===== src/rtl/baccarat_pkg.sv =====
// Shared types and helpers for the baccarat round engine.
package baccarat_pkg;

    typedef enum logic [3:0] {
        IDLE,
        PC1,
        DC1,
        PC2,
        DC2,
        EVAL,
        PC3,
        DC3,
        DONE
    } state_t;

    localparam int unsigned CARD_EMPTY = 0;
    localparam int unsigned CARD_A     = 1;
    localparam int unsigned CARD_NINE  = 9;
    localparam int unsigned CARD_K     = 13;

    // Pip value of a card code: A..9 keep their rank, everything else is worth 0.
    function automatic logic [3:0] card_value(input int unsigned code);
        logic [3:0] val;
        val = 4'd0;
        if ((code >= CARD_A) && (code <= CARD_NINE)) begin
            val = 4'(code);
        end
        return val;
    endfunction

    // Dealer third-card rule given the dealer two-card total and the player's third-card value.
    function automatic logic dealer_draws(input logic [3:0] dtotal, input logic [3:0] p3val);
        logic draw;
        draw = 1'b0;
        case (dtotal)
            4'd0, 4'd1, 4'd2: draw = 1'b1;
            4'd3:             draw = (p3val != 4'd8);
            4'd4:             draw = (p3val >= 4'd2) && (p3val <= 4'd7);
            4'd5:             draw = (p3val >= 4'd4) && (p3val <= 4'd7);
            4'd6:             draw = (p3val >= 4'd6) && (p3val <= 4'd7);
            default:          draw = 1'b0;
        endcase
        return draw;
    endfunction

endpackage


===== src/rtl/scorehand_n.sv =====
// Combinational three-card hand scorer, result mod 10.
module scorehand_n
    import baccarat_pkg::*;
#(
    parameter int unsigned CARD_W = 4
) (
    input  logic [CARD_W-1:0] card1,
    input  logic [CARD_W-1:0] card2,
    input  logic [CARD_W-1:0] card3,
    output logic [3:0]        total_c
);

    logic [4:0] sum;

    // Sum of three pip values (max 27) folded back into 0..9.
    always_comb begin
        sum = 5'(card_value(32'(card1))) + 5'(card_value(32'(card2))) + 5'(card_value(32'(card3)));
        if (sum >= 5'd20) begin
            total_c = 4'(sum - 5'd20);
        end else if (sum >= 5'd10) begin
            total_c = 4'(sum - 5'd10);
        end else begin
            total_c = sum[3:0];
        end
    end

endmodule


===== src/rtl/baccarat_round_ctrl.sv =====
// Baccarat round engine: deals cards, applies the third-card tableau, scores both
// hands and keeps saturating match tallies.
// Build option: define BACCARAT_NATURAL_EN to end a round at EVAL on a two-card 8 or 9.
module baccarat_round_ctrl
    import baccarat_pkg::*;
#(
    parameter int unsigned MATCH_LEN = 5,
    parameter int unsigned TALLY_W   = 4,
    parameter int unsigned CARD_W    = 4,
    localparam int unsigned RCNT_W   = $clog2(MATCH_LEN + 1)
) (
    input  logic                  slow_clock,
    input  logic                  resetb,
    input  logic                  step,
    input  logic [CARD_W-1:0]     card_in,
    input  logic                  new_match,
    output logic [3*CARD_W-1:0]   pcard,
    output logic [3*CARD_W-1:0]   dcard,
    output logic [3:0]            pscore,
    output logic [3:0]            dscore,
    output logic                  player_win,
    output logic                  dealer_win,
    output logic [TALLY_W-1:0]    p_wins,
    output logic [TALLY_W-1:0]    d_wins,
    output logic [TALLY_W-1:0]    ties,
    output logic [RCNT_W-1:0]     round_cnt,
    output logic                  match_done,
    output logic                  busy
);

    localparam logic [TALLY_W-1:0] TALLY_MAX  = '1;
    localparam logic [RCNT_W-1:0]  MATCH_LAST = RCNT_W'(MATCH_LEN);

    state_t                state_q, state_d;
    logic [3*CARD_W-1:0]   pcard_q, pcard_d;
    logic [3*CARD_W-1:0]   dcard_q, dcard_d;
    logic [3:0]            pscore_q, pscore_d;
    logic [3:0]            dscore_q, dscore_d;
    logic                  player_win_q, player_win_d;
    logic                  dealer_win_q, dealer_win_d;
    logic [TALLY_W-1:0]    p_wins_q, p_wins_d;
    logic [TALLY_W-1:0]    d_wins_q, d_wins_d;
    logic [TALLY_W-1:0]    ties_q, ties_d;
    logic [RCNT_W-1:0]     round_cnt_q, round_cnt_d;
    logic                  match_done_q, match_done_d;
    logic                  busy_q, busy_d;
    logic                  settle_q, settle_d;

    logic [3:0]            p_total_c;
    logic [3:0]            d_total_c;
    logic [3:0]            p3_val;
    logic [RCNT_W-1:0]     rc_inc;
    logic                  natural_hand;

    scorehand_n #(.CARD_W(CARD_W)) u_pscore (
        .card1   (pcard_q[CARD_W-1:0]),
        .card2   (pcard_q[2*CARD_W-1:CARD_W]),
        .card3   (pcard_q[3*CARD_W-1:2*CARD_W]),
        .total_c (p_total_c)
    );

    scorehand_n #(.CARD_W(CARD_W)) u_dscore (
        .card1   (dcard_q[CARD_W-1:0]),
        .card2   (dcard_q[2*CARD_W-1:CARD_W]),
        .card3   (dcard_q[3*CARD_W-1:2*CARD_W]),
        .total_c (d_total_c)
    );

    // Next-state, card latching, outcome and tally logic.
    always_comb begin
        state_d      = state_q;
        pcard_d      = pcard_q;
        dcard_d      = dcard_q;
        pscore_d     = p_total_c;
        dscore_d     = d_total_c;
        player_win_d = player_win_q;
        dealer_win_d = dealer_win_q;
        p_wins_d     = p_wins_q;
        d_wins_d     = d_wins_q;
        ties_d       = ties_q;
        round_cnt_d  = round_cnt_q;
        match_done_d = match_done_q;
        settle_d     = 1'b0;
        p3_val       = card_value(32'(card_in));
        rc_inc       = round_cnt_q + RCNT_W'(1);
        natural_hand = 1'b0;
`ifdef BACCARAT_NATURAL_EN
        natural_hand = (p_total_c >= 4'd8) || (d_total_c >= 4'd8);
`endif

        case (state_q)
            IDLE: begin
                if (step && !match_done_q) begin
                    pcard_d      = {3{CARD_W'(CARD_EMPTY)}};
                    dcard_d      = {3{CARD_W'(CARD_EMPTY)}};
                    pscore_d     = 4'd0;
                    dscore_d     = 4'd0;
                    player_win_d = 1'b0;
                    dealer_win_d = 1'b0;
                    state_d      = PC1;
                end
            end
            PC1: if (step) begin
                pcard_d[CARD_W-1:0] = card_in;
                state_d = DC1;
            end
            DC1: if (step) begin
                dcard_d[CARD_W-1:0] = card_in;
                state_d = PC2;
            end
            PC2: if (step) begin
                pcard_d[2*CARD_W-1:CARD_W] = card_in;
                state_d = DC2;
            end
            DC2: if (step) begin
                dcard_d[2*CARD_W-1:CARD_W] = card_in;
                state_d = EVAL;
            end
            EVAL: begin
                // Card registers already hold both two-card hands here.
                if (natural_hand) begin
                    state_d  = DONE;
                    settle_d = 1'b1;
                end else if (p_total_c <= 4'd5) begin
                    state_d = PC3;
                end else if (d_total_c <= 4'd5) begin
                    state_d = DC3;
                end else begin
                    state_d  = DONE;
                    settle_d = 1'b1;
                end
            end
            PC3: if (step) begin
                pcard_d[3*CARD_W-1:2*CARD_W] = card_in;
                if (dealer_draws(d_total_c, p3_val)) begin
                    state_d = DC3;
                end else begin
                    state_d  = DONE;
                    settle_d = 1'b1;
                end
            end
            DC3: if (step) begin
                dcard_d[3*CARD_W-1:2*CARD_W] = card_in;
                state_d  = DONE;
                settle_d = 1'b1;
            end
            DONE: begin
                if (settle_q) begin
                    // First DONE cycle: final cards are in, record the outcome once.
                    player_win_d = (p_total_c >= d_total_c);
                    dealer_win_d = (d_total_c >= p_total_c);
                    if (p_total_c == d_total_c) begin
                        if (ties_q != TALLY_MAX) ties_d = ties_q + TALLY_W'(1);
                    end else if (p_total_c > d_total_c) begin
                        if (p_wins_q != TALLY_MAX) p_wins_d = p_wins_q + TALLY_W'(1);
                    end else begin
                        if (d_wins_q != TALLY_MAX) d_wins_d = d_wins_q + TALLY_W'(1);
                    end
                    round_cnt_d  = rc_inc;
                    match_done_d = (rc_inc == MATCH_LAST);
                end else if (new_match) begin
                    p_wins_d     = '0;
                    d_wins_d     = '0;
                    ties_d       = '0;
                    round_cnt_d  = '0;
                    match_done_d = 1'b0;
                    state_d      = IDLE;
                end else if (step && !match_done_q) begin
                    state_d = IDLE;
                end
            end
            default: state_d = IDLE;
        endcase

        busy_d = !((state_d == IDLE) || (state_d == DONE));
    end

    // State and output registers.
    always_ff @(posedge slow_clock or negedge resetb) begin
        if (!resetb) begin
            state_q      <= IDLE;
            pcard_q      <= '0;
            dcard_q      <= '0;
            pscore_q     <= 4'd0;
            dscore_q     <= 4'd0;
            player_win_q <= 1'b0;
            dealer_win_q <= 1'b0;
            p_wins_q     <= '0;
            d_wins_q     <= '0;
            ties_q       <= '0;
            round_cnt_q  <= '0;
            match_done_q <= 1'b0;
            busy_q       <= 1'b0;
            settle_q     <= 1'b0;
        end else begin
            state_q      <= state_d;
            pcard_q      <= pcard_d;
            dcard_q      <= dcard_d;
            pscore_q     <= pscore_d;
            dscore_q     <= dscore_d;
            player_win_q <= player_win_d;
            dealer_win_q <= dealer_win_d;
            p_wins_q     <= p_wins_d;
            d_wins_q     <= d_wins_d;
            ties_q       <= ties_d;
            round_cnt_q  <= round_cnt_d;
            match_done_q <= match_done_d;
            busy_q       <= busy_d;
            settle_q     <= settle_d;
        end
    end

    assign pcard      = pcard_q;
    assign dcard      = dcard_q;
    assign pscore     = pscore_q;
    assign dscore     = dscore_q;
    assign player_win = player_win_q;
    assign dealer_win = dealer_win_q;
    assign p_wins     = p_wins_q;
    assign d_wins     = d_wins_q;
    assign ties       = ties_q;
    assign round_cnt  = round_cnt_q;
    assign match_done = match_done_q;
    assign busy       = busy_q;

endmodule

===== config.mk =====
export PLATFORM = asap7
export DESIGN_NAME = baccarat_round_ctrl
export DESIGN_NICKNAME = d
export VERILOG_FILES = /design/src/rtl/baccarat_pkg.sv /design/src/rtl/scorehand_n.sv /design/src/rtl/baccarat_round_ctrl.sv
export SDC_FILE = /design/constraint.sdc
export NUM_CORES = 1
export LEC_CHECK = 0
export BUFFER_PORTS_ARGS = -buffer_cell BUFx2_ASAP7_75t_R
export CAP_MARGIN = 0
export CORE_ASPECT_RATIO = 0.9
export CORE_MARGIN = 1
export CORE_UTILIZATION = 40
export CORNER = BC
export CTS_CLUSTER_SIZE = 28
export DETAILED_ROUTE_END_ITERATION = 7
export PLACE_DENSITY = 0.71
export SYNTH_ARGS = -nofsm -noshare
export SYNTH_HDL_FRONTEND = slang
export SYNTH_HIERARCHICAL = 1
export SYNTH_MINIMUM_KEEP_SIZE = 0
export SYNTH_SLANG_ARGS = --single-unit

===== constraint.sdc =====
# times in ps, capacitances in fF
create_clock -name slow_clock -period 580 [get_ports slow_clock]
set_input_delay 58 -clock slow_clock [delete_from_list [all_inputs] [get_ports slow_clock]]
set_output_delay 58 -clock slow_clock [all_outputs]
set_load 1 [all_outputs]

After elaboration in Yosys (flattened, before gate mapping) --
Index checks and enable logic that the tools add are counted.
Operators by class: $add $sub $neg 12, $lt $le $gt $ge 27, equality and inequality tests 36, muxes and demuxes 67, reduce and logical (&&, ||, !) cells 37
Operator list (count):
- 4-bit two-way mux | 41
- 4-bit case mux with 2 select lines | 6
- 4-bit case mux with 9 select lines | 1
- 4-bit by 3-bit equality test with 1-bit output, second input constant | 7
- 4-bit by 1-bit >= comparator with 1-bit output, second input constant | 7
- 4-bit less-or-equal comparator, second input constant | 7
- 3-bit AND reduction | 7
- 2-bit inequality test, second input constant | 10
- 4-bit by 2-bit equality test with 1-bit output, second input constant | 4
- 4-bit inequality test, second input constant | 4
- 2-bit nonzero test | 8
- 4-bit by 1-bit adder with 4-bit output, second input constant | 3
- 4-bit by 3-bit less-or-equal comparator with 1-bit output, second input constant | 3
- 4-bit zero test | 3
- 1-bit two-way mux | 12
- 12-bit two-way mux | 1
- 1-bit logical AND | 11
- 4-bit by 4-bit adder with 5-bit output | 2
- 5-bit by 4-bit adder with 5-bit output | 2
- 5-bit by 4-bit >= comparator with 1-bit output, second input constant | 2
- 5-bit >= comparator, second input constant | 2
- 2-bit by 1-bit inequality test with 1-bit output, second input constant | 5
- 5-bit AND reduction | 2
- 4-bit by 1-bit equality test with 1-bit output, second input constant | 2
- 19 further kinds | 27
Storage, ports and cells: bits in registers 56, input bits 8, output and inout port bits 51, word-level logic and storage cells 197

Depth between registers and ports, before layout --
Gate-level depths: netlist of run 1.
depth in word-level cells 19, mapped depth 18, mapped depth without buffers 17

Hierarchy --
The synthesis of run 1 kept the hierarchy.
By module, submodules not included:
- baccarat_round_ctrl | times used 1, cells each 323, area an instance 44.731 um^2
- scorehand_n | times used 2, cells each 55, area an instance 5.497 um^2

Worst setup path before layout of run 1 --
No wires, ideal clock.
kind register to register, from register dcard_q[3] (netlist: dcard[3]), to register ties_q[3] (netlist: ties[3]), library setup time 15.2 ps, data arrival time 443.9 ps, data required time 564.8 ps, setup slack 120.9 ps, stages on the path, launching flop included 19, period minus slack after synthesis 459.1 ps, path through DFFASRHQNx1 INVx1 INVx1 AND2x2 FAx1 OR2x2 INVx1 FAx1 INVx1 OR3x2 AO32x1 OR3x2 BUFx3 XNOR2x2 AND4x2 NAND2x2 OR2x2 OR4x1 AOI21x1
On the way: longest elaborated chain between the ends 11
Ends and longest elaborated chain:
- from (decl) | RTL line baccarat_round_ctrl.sv:36 | logic [3*CARD_W-1:0] dcard_q, dcard_d;
- from (signal assigned) | RTL line baccarat_round_ctrl.sv:198 | dcard_q <= dcard_d;
- 4-bit by 1-bit >= comparator with 1-bit output / 4-bit less-or-equal comparator (equally long branches) | RTL line baccarat_pkg.sv:25 | if ((code >= CARD_A) && (code <= CARD_NINE)) begin
- 1-bit logical AND | RTL line baccarat_pkg.sv:25
- 4-bit two-way mux (*) | RTL line baccarat_pkg.sv:25
- 4-bit by 4-bit adder with 5-bit output (*) | RTL line scorehand_n.sv:17 | sum = 5'(card_value(32'(card1))) + 5'(card_value(32'(card2))) + 5'(card_value(32'(card3)));
- 5-bit by 4-bit adder with 5-bit output (*) | RTL line scorehand_n.sv:17
- 4-bit subtractor / 5-bit by 4-bit >= comparator with 1-bit output (equally long branches) | RTL line scorehand_n.sv:21, scorehand_n.sv:20
- 4-bit two-way mux | RTL line scorehand_n.sv:20 | end else if (sum >= 5'd10) begin
- 4-bit two-way mux (*) | RTL line scorehand_n.sv:18 | if (sum >= 5'd20) begin
- named net d_total_c[1] | RTL line baccarat_round_ctrl.sv:50 | logic [3:0] d_total_c;
- 4-bit equality test (*) | RTL line baccarat_round_ctrl.sv:152 | if (p_total_c == d_total_c) begin
- 2-bit by 1-bit inequality test with 1-bit output (no source line) (*)
- 4-bit AND reduction (no source line) (*)
- to (signal assigned) | RTL line baccarat_round_ctrl.sv:205 | ties_q <= ties_d;
- to (decl) | RTL line baccarat_round_ctrl.sv:43 | logic [TALLY_W-1:0] ties_q, ties_d;
Mark *: on every way through the listed nets, which the timed path passes. The rest lies on a longest branch. A chain may end at the register's enable or synchronous reset.

Worst setup path after layout of run 1 --
Ends and elaborated chain as after synthesis.

==> reports/qor.txt, run 1 <==
SETUP PATH
----------------------------------------------------------------------------------------
Crit. Startpoint                                                                dcard[3]
Origin of the critical flop-to-flop path                                        dcard[3]
Arrival time at the worst endpoint                                                512 ps
Worst R2R Path Depth                                                                  17
Launching element type of the critical path                                         flop
Register-to-register setup slack                                                  101 ps
Worst setup path end                                                             ties[3]
Largest fanout on the critical path                                                    8
Class of the most critical setup path                                       flop to flop
Nature of the critical path endpoint                                                flop
End of the worst register-to-register path                                       ties[3]
Worst path required time                                                          613 ps

STA
----------------------------------------------------------------------------------------
Final critical path time including I/O delays and setup                         479.4 ps
Pins Over Slew Limit                                                                   0
Final hold violation count                                                             0
Maximum achievable frequency                                                    2086 MHz
Number of setup violations in the final report                                         0
Worst-case headroom to the max-slew limit                                         0.3960
Total Neg Setup Slack                                                               0 ps
Portion of the clock cycle consumed by the worst path in the final layout         0.8265
Unrepaired setup endpoints after global routing                                       no
Post-route clock skew                                                           3.133 ps
Transition at the pin with the smallest max-transition slack                    193.3 ps

PLACED DESIGN
----------------------------------------------------------------------------------------
Placed Instance Area                                                          63.44 um^2
Cell count after placement                                                           615
Buffers on Ports                                                                      58
Last weighted congestion value of the routability-driven placer                   0.5459
Placed wire-length estimate after detailed placement                            873.6 um

ROUTING
----------------------------------------------------------------------------------------
Wire length on M2                                                                 408 um
Drc violations                                                                         0
DR iter-0 viols                                                                       93
Pre-Repair DR Iteration Count                                                          4
Number of vias after detailed routing                                               4097
Vias per cell                                                                      6.576
Post-DRT Antenna Nets                                                                  0
Routed len/inst                                                                 1.743 um
Wire length on M3                                                                 546 um
Total wire length                                                                1086 um
WL M4                                                                             115 um

FLOORPLAN
----------------------------------------------------------------------------------------
Area of the core                                                              136.9 um^2
Number of standard-cell rows in the floorplan                                         41
Starting density of the core                                                      0.4071
Die Y-Extent                                                                    13.20 um
Boundary Pins                                                                         59
Die footprint                                                                 190.6 um^2
Die outline width                                                               14.44 um

LOGIC SYNTHESIS
----------------------------------------------------------------------------------------
Synth async-reset ratio                                                            1.000
Synthesized instance count                                                           433
Mean area per synthesized cell                                               0.1287 um^2
Synth Warn #                                                                          34
Flop and latch count out of synthesis                                                 56
Post-synth top area cell                                                    DFFASRHQNx1_ASAP7_75t_R
Proportion of netlist area held by the largest area contributor                   0.3810
Synth top area cells                                                        DFFASRHQNx1_ASAP7_75t_R (38%), INVx1_ASAP7_75t_R (6.8%), AND2x2_ASAP7_75t_R (5.0%), NOR2x1_ASAP7_75t_R (4.6%), AO21x1_ASAP7_75t_R (4.2%)
Dominant synthesized flop cell                                              DFFASRHQNx1_ASAP7_75t_R
Share of the yosys chip area belonging to registers                               0.3810
Syn Std Cell Area                                                             55.73 um^2
Number of distinct library cells after synthesis                                      41

GLOBAL ROUTING
----------------------------------------------------------------------------------------
Total routing resource utilization after global routing                          0.06985
Number of global-route vias before repair                                           3857
Largest net degree at the start of global routing                                     57
Grt ovf                                                                                0
Wire length of the first global-routing pass                                     1784 um

CLOCK TREE
----------------------------------------------------------------------------------------
Clock sink count                                                                      56
Insertion delay of the later-clocked pin in the worst-skew pair                    45 ps
Cts bufs inserted                                                                      5
Hold Buf Count CTS                                                                     0
Deepest clock path buffer count                                                        2
Worst-path clk slew                                                                23 ps
CTS Root Cell                                                               BUFx4_ASAP7_75t_R
CTS tree                                                                           built
H-Tree Level Count                                                                     2
Resize count post-CTS                                                                  0
Buffers inserted during post-CTS setup optimization                                    0

FINISH
----------------------------------------------------------------------------------------
Commonest cells after routing, fill and taps aside                          INVx1_ASAP7_75t_R (86), BUFx2_ASAP7_75t_R (58), DFFASRHQNx1_ASAP7_75t_R (56), TIEHIx1_ASAP7_75t_R (56), AND2x2_ASAP7_75t_R (32)
Area growth from synthesis to layout                                              15.67%
Number of nets in the layout                                                         558
Share of post-route cells with drive strength above 1                             0.2921
Antenna diode count                                                                    0
Final instance area                                                           64.46 um^2
Total of fill cells in the finished design                                           712
Most frequent standard cell in the layout excluding fill and tap cells      INVx1_ASAP7_75t_R
Filler-free cell count of the finished design                                        623

JOB
----------------------------------------------------------------------------------------
Count of maximum capacitance violations                                                0

HOLD PATH
----------------------------------------------------------------------------------------
Type of the most critical hold path                                         input pin to flop

OUTCOME
----------------------------------------------------------------------------------------
Run status                                                                     completed

## flip-flops by register name, indices dropped and copies added (netlist names)
register / count
pcard: 12
state_q: 4
d_wins: 4
round_cnt: 3
dcard: 12
busy: 1
ties: 4
settle_q: 1
dscore: 4
match_done: 1
pscore: 4
player_win: 1
dealer_win: 1
p_wins: 4
## critical path, cell delays in order, from the launching register on
cell	delay, ps
DFFASRHQNx1_ASAP7_75t_R	47
INVx1_ASAP7_75t_R	15
INVx1_ASAP7_75t_R	11
AND2x2_ASAP7_75t_R	18
FAx1_ASAP7_75t_R	50
OR2x2_ASAP7_75t_R	24
INVx1_ASAP7_75t_R	10
FAx1_ASAP7_75t_R	56
INVx1_ASAP7_75t_R	23
OR3x2_ASAP7_75t_R	28
AO32x1_ASAP7_75t_R	23
OR3x2_ASAP7_75t_R	33
XNOR2x2_ASAP7_75t_R	26
AND4x2_ASAP7_75t_R	30
NAND2x2_ASAP7_75t_R	10
OR2x2_ASAP7_75t_R	21
OR4x1_ASAP7_75t_R	29
AOI21x1_ASAP7_75t_R	10
## cell usage after synthesis (2+ instances only)
| cell type | instances |
|---|---|
| AND2x2_ASAP7_75t_R | 32 |
| AND3x1_ASAP7_75t_R | 24 |
| AND4x1_ASAP7_75t_R | 7 |
| AND5x1_ASAP7_75t_R | 2 |
| AO21x1_ASAP7_75t_R | 27 |
| AO21x2_ASAP7_75t_R | 2 |
| AO22x1_ASAP7_75t_R | 11 |
| AO32x1_ASAP7_75t_R | 5 |
| AOI211x1_ASAP7_75t_R | 2 |
| AOI21x1_ASAP7_75t_R | 7 |
| BUFx2_ASAP7_75t_R | 6 |
| BUFx3_ASAP7_75t_R | 2 |
| BUFx6f_ASAP7_75t_R | 4 |
| DFFASRHQNx1_ASAP7_75t_R | 56 |
| FAx1_ASAP7_75t_R | 10 |
| INVx1_ASAP7_75t_R | 86 |
| INVx2_ASAP7_75t_R | 2 |
| MAJx2_ASAP7_75t_R | 3 |
| NAND2x1_ASAP7_75t_R | 19 |
| NOR2x1_ASAP7_75t_R | 29 |
| OA211x2_ASAP7_75t_R | 3 |
| OA21x2_ASAP7_75t_R | 15 |
| OAI21x1_ASAP7_75t_R | 6 |
| OAI22x1_ASAP7_75t_R | 8 |
| OR2x2_ASAP7_75t_R | 15 |
| OR2x4_ASAP7_75t_R | 2 |
| OR3x1_ASAP7_75t_R | 13 |
| OR3x2_ASAP7_75t_R | 5 |
| OR4x1_ASAP7_75t_R | 8 |
| XNOR2x2_ASAP7_75t_R | 8 |
| XOR2x1_ASAP7_75t_R | 4 |
## how the worst min path moves through the flow
stage,endpoint,startpoint,depth (start not counted)
after floorplan,player_win,player_win,1
after global placement,pcard[8],pcard[8],1
after detailed placement,pcard[8],pcard[8],1
after CTS,pcard[0],card_in[0],2
after global routing,pcard[0],card_in[0],2
final,pcard[0],card_in[0],2
## stage by stage
step	worst slack [ps]	utilization	hold WS (ps)
finish	100.6	0.4709	29.89
global route	84.36	0.4709	30.01
CTS	101.0	0.4709	30.03
detailed placement	103.6	0.4634	38.96
global placement	117.1	0.4634	38.89
floorplan	120.9	-	37.44
## per-layer routing
layer  track usage  up-vias  part of all wire
M2          0.1613     2286              0.38
M1               -     1546                 -
M3          0.1433      239              0.50
M4         0.02671       26              0.11
M7               0        -                 0
M6               0        0                 0
M5        0.009854        0             0.014
## logic make-up (layout without fill, tap and decap cells)
family / count (synthesis) / after routing / synth area share
AOI/OAI and AO/OA: 90 / 90 / 0.1832
xor gates and xnor gates: 12 / 12 / 0.03558
other: 1 / 56 / 0.0007849
and+or+nand+nor: 160 / 160 / 0.2627
buffers and inverters: 101 / 154 / 0.09314
DFF: 56 / 56 / 0.3810
adders and majority gates: 13 / 13 / 0.04369
## final cells by class
| cell class | instances | area [um^2] | share of cell area |
|---|---|---|---|
| multi-input cells | 275 | 29.26 | 0.4540 |
| clock buffers | 7 | 0.9185 | 0.01425 |
| repair buffers | 58 | 4.228 | 0.06560 |
| clock inverters | 1 | 0.1021 | 0.001583 |
| well taps | 82 | 2.391 | 0.03710 |
| inverters | 88 | 3.878 | 0.06017 |
| tie cells | 56 | 2.449 | 0.03800 |
| flip-flops and latches | 56 | 21.23 | 0.3293 |
Power of run 1 is left out: the tool's default activity adds up to more than one toggle a clock period on the data nets, which glitch-free logic cannot reach.
==> run 2, diff against run 1 <==
- clock period: 580 -> 500 ps (I/O delays scaled with it)
==> run 2 against run 1 <==
Die area unchanged. Cell count is 0.32% higher. Design area is 0.27% higher. Largest cell class unchanged.
==> reports/qor.txt, run 2 (synthesis results as in run 1) <==
ROUTING
----------------------------------------------------------------------------------------
WL M4                                                                             121 um   was 115 um
Post-DRT Antenna Nets                                                                  0   unchanged
Routed len/inst                                                                 1.762 um   was 1.743 um
DR iter-0 viols                                                                       98   was 93
Total wire length                                                                1101 um   was 1086 um
Drc violations                                                                         0   unchanged
Wire length on M3                                                                 551 um   was 546 um
Number of vias after detailed routing                                               4097   unchanged
Wire length on M2                                                                 407 um   was 408 um
Vias per cell                                                                      6.555   was 6.576
Pre-Repair DR Iteration Count                                                          4   unchanged

STA
----------------------------------------------------------------------------------------
Final hold violation count                                                             0   unchanged
Post-route clock skew                                                           3.324 ps   was 3.133 ps
Portion of the clock cycle consumed by the worst path in the final layout         0.9184   was 0.8265
Transition at the pin with the smallest max-transition slack                    195.8 ps   was 193.3 ps
Worst hold margin                                                               22.15 ps   was 29.89 ps
Worst-case headroom to the max-slew limit                                         0.3880   was 0.3960
Maximum achievable frequency                                                    2178 MHz   was 2086 MHz
Total Neg Setup Slack                                                               0 ps   unchanged
Number of setup violations in the final report                                         0   unchanged
Final critical path time including I/O delays and setup                         459.2 ps   was 479.4 ps
Pins Over Slew Limit                                                                   0   unchanged
Unrepaired setup endpoints after global routing                                       no   unchanged

CLOCK TREE
----------------------------------------------------------------------------------------
Buffers inserted during post-CTS setup optimization                                    0   unchanged
H-Tree Level Count                                                                     2   unchanged
Clock sink count                                                                      56   unchanged
Cts bufs inserted                                                                      5   unchanged
CTS tree                                                                           built   unchanged
Worst-path clk slew                                                                23 ps   about the same
CTS Root Cell                                                               BUFx4_ASAP7_75t_R   unchanged
Deepest clock path buffer count                                                        2   unchanged
Insertion delay of the later-clocked pin in the worst-skew pair                    46 ps   was 45 ps
Hold Buf Count CTS                                                                     0   unchanged
Resize count post-CTS                                                                  0   unchanged

GLOBAL ROUTING
----------------------------------------------------------------------------------------
Number of global-route vias before repair                                           3907   was 3857
Largest net degree at the start of global routing                                     57   unchanged
Grt ovf                                                                                0   unchanged
Total routing resource utilization after global routing                          0.07280   was 0.06985
Wire length of the first global-routing pass                                     1833 um   was 1784 um

FINISH
----------------------------------------------------------------------------------------
Commonest cells after routing, fill and taps aside                          INVx1_ASAP7_75t_R (86), BUFx2_ASAP7_75t_R (58), DFFASRHQNx1_ASAP7_75t_R (56), TIEHIx1_ASAP7_75t_R (56), AND2x2_ASAP7_75t_R (32)   unchanged
Share of post-route cells with drive strength above 1                             0.2947   was 0.2921
Antenna diode count                                                                    0   unchanged
Most frequent standard cell in the layout excluding fill and tap cells      INVx1_ASAP7_75t_R   unchanged
Number of nets in the layout                                                         560   was 558
Area growth from synthesis to layout                                              15.99%   was 15.67%

SETUP PATH
----------------------------------------------------------------------------------------
Nature of the critical path endpoint                                                flop   unchanged
Buf/Inv on CP                                                                          4   unchanged
Class of the most critical setup path                                       flop to flop   unchanged
Launching element type of the critical path                                         flop   unchanged
Worst path top cell family by delay                                         simple AND/OR/NAND/NOR gates   unchanged
Max incr delay on CP                                                               50 ps   was 56 ps
Worst path depth                                                                      17   unchanged
Worst path required time                                                          532 ps   was 613 ps
Arrival time at the worst endpoint                                                491 ps   was 512 ps
Cell with the biggest individual delay on the critical path                 FAx1_ASAP7_75t_R   unchanged
Worst R2R Path Depth                                                                  17   unchanged
Critical path, cell by cell                                                 INVx1 > INVx1 > AND2x2 > FAx1 > OR2x2 > INVx1 > FAx1 > INVx1 > OR3x2 > AO32x1 > OR3x2 > XNOR2x2 > AND4x2 > NAND2x2 > OR2x2 > OR4x1 > AOI21x1   unchanged
Most frequent cell on the critical path                                     INVx1_ASAP7_75t_R   unchanged
Largest fanout on the critical path                                                    8   unchanged

FLOORPLAN
----------------------------------------------------------------------------------------
Die Y-Extent                                                                    13.20 um   unchanged
Die outline width                                                               14.44 um   unchanged
Number of standard-cell rows in the floorplan                                         41   unchanged
Die footprint                                                                 190.6 um^2   unchanged
Boundary Pins                                                                         59   unchanged
Area of the core                                                              136.9 um^2   unchanged
Starting density of the core                                                      0.4071   unchanged

PLACED DESIGN
----------------------------------------------------------------------------------------
Last weighted congestion value of the routability-driven placer                   0.5439   was 0.5459
Placed wire-length estimate after detailed placement                            877.6 um   was 873.6 um
Buffers on Ports                                                                      58   unchanged

HOLD PATH
----------------------------------------------------------------------------------------
Type of the most critical hold path                                         input pin to flop   unchanged
Hold Path Cell Cnt                                                                     2   unchanged

OUTCOME
----------------------------------------------------------------------------------------
Run status                                                                     completed   unchanged

JOB
----------------------------------------------------------------------------------------
Count of maximum capacitance violations                                                0   unchanged

run 2: changes by cell type in the layout (fill, tap and decap cells not counted):
| cell | change |
|---|---|
| BUFx3_ASAP7_75t_R | +2 |
run 2: worst register-to-register path, stage delays in order, from the launching register on:
cell	delay (ps)
DFFASRHQNx1_ASAP7_75t_R	48
INVx1_ASAP7_75t_R	16
INVx1_ASAP7_75t_R	12
AND2x2_ASAP7_75t_R	19
FAx1_ASAP7_75t_R	50
OR2x2_ASAP7_75t_R	24
INVx1_ASAP7_75t_R	10
FAx1_ASAP7_75t_R	39
INVx1_ASAP7_75t_R	19
OR3x2_ASAP7_75t_R	26
AO32x1_ASAP7_75t_R	23
OR3x2_ASAP7_75t_R	33
XNOR2x2_ASAP7_75t_R	26
AND4x2_ASAP7_75t_R	31
NAND2x2_ASAP7_75t_R	10
OR2x2_ASAP7_75t_R	21
OR4x1_ASAP7_75t_R	28
AOI21x1_ASAP7_75t_R	10
run 2: per-stage QoR:
step	std cells	worst slack [ps]	util	area (um^2)
after global placement	617	56.91	0.4647	63.61
after global routing	625	23.14	0.4721	64.63
after CTS	625	41.23	0.4721	64.63
after floorplan	488	40.87	-	58.13
after detailed placement	617	45.26	0.4647	63.61
final	625	40.79	0.4721	64.63
run 2: final timing paths:
check / start / end / slack (ps)
worst min-delay path: card_in[0] / dcard[4] / 22
worst max-delay path: dcard[3] / ties[3] / 41
min in group asynchronous: resetb / ties[3] / 36
max in group asynchronous: resetb / pcard[10] / 421
worst max register to register: dcard[3] / ties[3] / 41
worst min register to register: pcard[8] / pcard[8] / 39
run 2: final cells by class:
class	instances	area, um^2
Multi-Input combinational cell	275	29.26
Tap cell	82	2.391
Tie cell	56	2.449
Fill cell	710	72.26
Inverter	88	3.878
Clock inverter	1	0.1021
Timing Repair Buffer	60	4.403
Sequential cell	56	21.23
Clock buffer	7	0.9185
run 2: metal layers:
layer	part of all wire	track usage
M2	0.37	0.1669
M3	0.50	0.1473
M4	0.11	0.02567
M5	0.018	0.01671
M6	0	0
M7	0	0
Power of run 2 is left out for the same reason.
==> run 3, diff against run 2 <==
- GPL_TIMING_DRIVEN: default -> 0
- PLACE_DENSITY: 0.71 -> 0.67
==> run 3 against run 2 <==
Worst setup slack lost 22 ps. Critical path depth is the same. First-iteration DRC count grew 7.1%. Count of clock-buffer cells in the layout shrank 1. Clock skew grew 0.35 ps. Register-to-register slack lost 22 ps. Sequential cell count is the same. Global-route usage shrank 0.18 points. Sequential share of layout area shrank 0.45 points. Non-clock buffer count grew 11. Die area is the same.
==> reports/qor.txt, run 3 (synthesis results as in run 1) <==
CLOCK TREE
----------------------------------------------------------------------------------------
H-Tree Level Count                                                                     2   unchanged
Resize count post-CTS                                                                  0   unchanged
Cts bufs inserted                                                                      5   unchanged
Clock sink count                                                                      56   unchanged
CTS Root Cell                                                               BUFx4_ASAP7_75t_R   unchanged
Insertion delay of the later-clocked pin in the worst-skew pair                    46 ps   about the same
CTS tree                                                                           built   unchanged
Buffers inserted during post-CTS setup optimization                                    0   unchanged
Deepest clock path buffer count                                                        2   unchanged
Hold Buf Count CTS                                                                     0   unchanged
Worst-path clk slew                                                                23 ps   about the same

SETUP PATH
----------------------------------------------------------------------------------------
Cell with the biggest individual delay on the critical path                 FAx1_ASAP7_75t_R   unchanged
Critical path, cell by cell                                                 INVx1 > INVx1 > AND2x2 > FAx1 > OR2x2 > INVx1 > FAx1 > INVx1 > OR3x2 > AO32x1 > OR3x2 > XNOR2x2 > AND4x2 > NAND2x2 > OR2x2 > OR4x1 > AOI21x1   unchanged
Worst path required time                                                          533 ps   was 532 ps
Nature of the critical path endpoint                                                flop   unchanged
Max incr delay on CP                                                               56 ps   was 50 ps
Largest fanout on the critical path                                                    4   was 8
Most frequent cell on the critical path                                     INVx1_ASAP7_75t_R   unchanged
Launching element type of the critical path                                         flop   unchanged
Arrival time at the worst endpoint                                                515 ps   was 491 ps
Class of the most critical setup path                                       flop to flop   unchanged

FINISH
----------------------------------------------------------------------------------------
Area growth from synthesis to layout                                              17.58%   was 15.99%
Sequential cell area                                                          21.23 um^2   unchanged
Filler-free cell count of the finished design                                        636   was 625
Commonest cells after routing, fill and taps aside                          INVx1_ASAP7_75t_R (86), BUFx2_ASAP7_75t_R (64), DFFASRHQNx1_ASAP7_75t_R (56), TIEHIx1_ASAP7_75t_R (56), AND2x2_ASAP7_75t_R (32)   was INVx1_ASAP7_75t_R (86), BUFx2_ASAP7_75t_R (58), DFFASRHQNx1_ASAP7_75t_R (56), TIEHIx1_ASAP7_75t_R (56), AND2x2_ASAP7_75t_R (32)
Share of post-route cells with drive strength above 1                             0.3087   was 0.2947
Final instance area                                                           65.52 um^2   was 64.63 um^2
Antenna diode count                                                                    0   unchanged
Total of fill cells in the finished design                                           742   was 710
Total area of multi-input combinational cells                                 29.26 um^2   unchanged
Number of nets in the layout                                                         571   was 560
Most frequent standard cell in the layout excluding fill and tap cells      INVx1_ASAP7_75t_R   unchanged

STA
----------------------------------------------------------------------------------------
Post-route clock skew                                                           3.676 ps   was 3.324 ps
Final critical path time including I/O delays and setup                         481.5 ps   was 459.2 ps
Worst-case headroom to the max-slew limit                                         0.3814   was 0.3880
Worst hold margin                                                               22.82 ps   was 22.15 ps
Unrepaired setup endpoints after global routing                                       no   unchanged
Total Neg Setup Slack                                                               0 ps   unchanged
Number of setup violations in the final report                                         0   unchanged
Maximum achievable frequency                                                    2077 MHz   was 2178 MHz
Final hold violation count                                                             0   unchanged
Pins Over Slew Limit                                                                   0   unchanged
Transition at the pin with the smallest max-transition slack                    198.0 ps   was 195.8 ps
Portion of the clock cycle consumed by the worst path in the final layout         0.9629   was 0.9184

ROUTING
----------------------------------------------------------------------------------------
Number of vias after detailed routing                                               4176   was 4097
Wire length on M2                                                                 426 um   was 407 um
Vias per cell                                                                      6.566   was 6.555
Pre-Repair DR Iteration Count                                                          3   was 4
Post-DRT Antenna Nets                                                                  0   unchanged
Routed len/inst                                                                 1.750 um   was 1.762 um
DR iter-0 viols                                                                      105   was 98
Uppermost signal routing layer after detailed routing                                 M5   unchanged
WL M4                                                                             109 um   was 121 um
Wire length on M3                                                                 558 um   was 551 um
Drc violations                                                                         0   unchanged
Total wire length                                                                1113 um   was 1101 um

FLOORPLAN
----------------------------------------------------------------------------------------
Die Y-Extent                                                                    13.20 um   unchanged
Die footprint                                                                 190.6 um^2   unchanged
Starting density of the core                                                      0.4071   unchanged
Die outline width                                                               14.44 um   unchanged
Area of the core                                                              136.9 um^2   unchanged
Boundary Pins                                                                         59   unchanged
Number of standard-cell rows in the floorplan                                         41   unchanged

PLACED DESIGN
----------------------------------------------------------------------------------------
Cell count after placement                                                           627   was 617
Buffers on Ports                                                                      57   was 58
Last weighted congestion value of the routability-driven placer                   0.5730   was 0.5439
Placed Instance Area                                                          64.68 um^2   was 63.61 um^2
Placed wire-length estimate after detailed placement                              881 um   was 877.6 um

GLOBAL ROUTING
----------------------------------------------------------------------------------------
Wire length of the first global-routing pass                                     1798 um   was 1833 um
Number of global-route vias before repair                                           3886   was 3907
Largest net degree at the start of global routing                                     57   unchanged
Grt ovf                                                                                0   unchanged
Total routing resource utilization after global routing                          0.07098   was 0.07280

HOLD PATH
----------------------------------------------------------------------------------------
Type of the most critical hold path                                         input pin to flop   unchanged

OUTCOME
----------------------------------------------------------------------------------------
Run status                                                                     completed   unchanged

JOB
----------------------------------------------------------------------------------------
Count of maximum capacitance violations                                                0   unchanged

run 3: cell count changes in the layout (fill, tap and decap cells not counted), sizes merged:
cell  previous run  this run
BUF             67        77
INV             89        90
run 3: metrics by stage:
stage | util | setup slack (ps)
floorplan | - | 40.87
global placement | 0.4725 | 20.55
detailed placement | 0.4725 | 12.53
CTS | 0.4780 | 8.961
global route | 0.4786 | 4.537
finish | 0.4786 | 18.54
run 3: metal layers:
metal,vias up,track usage
M1,1573,-
M2,2318,0.1598
M3,260,0.1487
M4,25,0.02464
M5,0,0.01307
M6,0,0
M7,-,0
run 3: critical path, delay by kind of cell (launching register included):
kind	cells	cell delay [ps]
AND/OR/NAND/NOR	8	190
adder cells (fa/ha/maj)	2	107
XOR/XNOR	1	25
buffers and inverters	4	63
AO/OA/AOI/OAI	2	32
flip-flops	1	49
run 3: layout make-up:
type,count,area share
Timing Repair Buffer,58,0.06475
Tie cell,56,0.03738
Clock inverter,2,0.002670
Buffer,13,0.02003
Inverter,88,0.05919
Tap cell,82,0.03649
Clock buffer,6,0.008901
Multi-Input combinational cell,275,0.4466
Sequential cell,56,0.3240
run 3: final timing paths:
check	start	endpoint	slack, ps	cells past startpoint
max	pcard[3]	ties[3]	19	17
min in group asynchronous	resetb	d_wins[2]	35	1
max in group asynchronous	resetb	pcard[9]	418	1
min	card_in[0]	pcard[0]	23	2
max reg2reg	pcard[3]	ties[3]	19	17
min reg2reg	pcard[9]	pcard[9]	39	1
Power of run 3 is left out for the same reason.
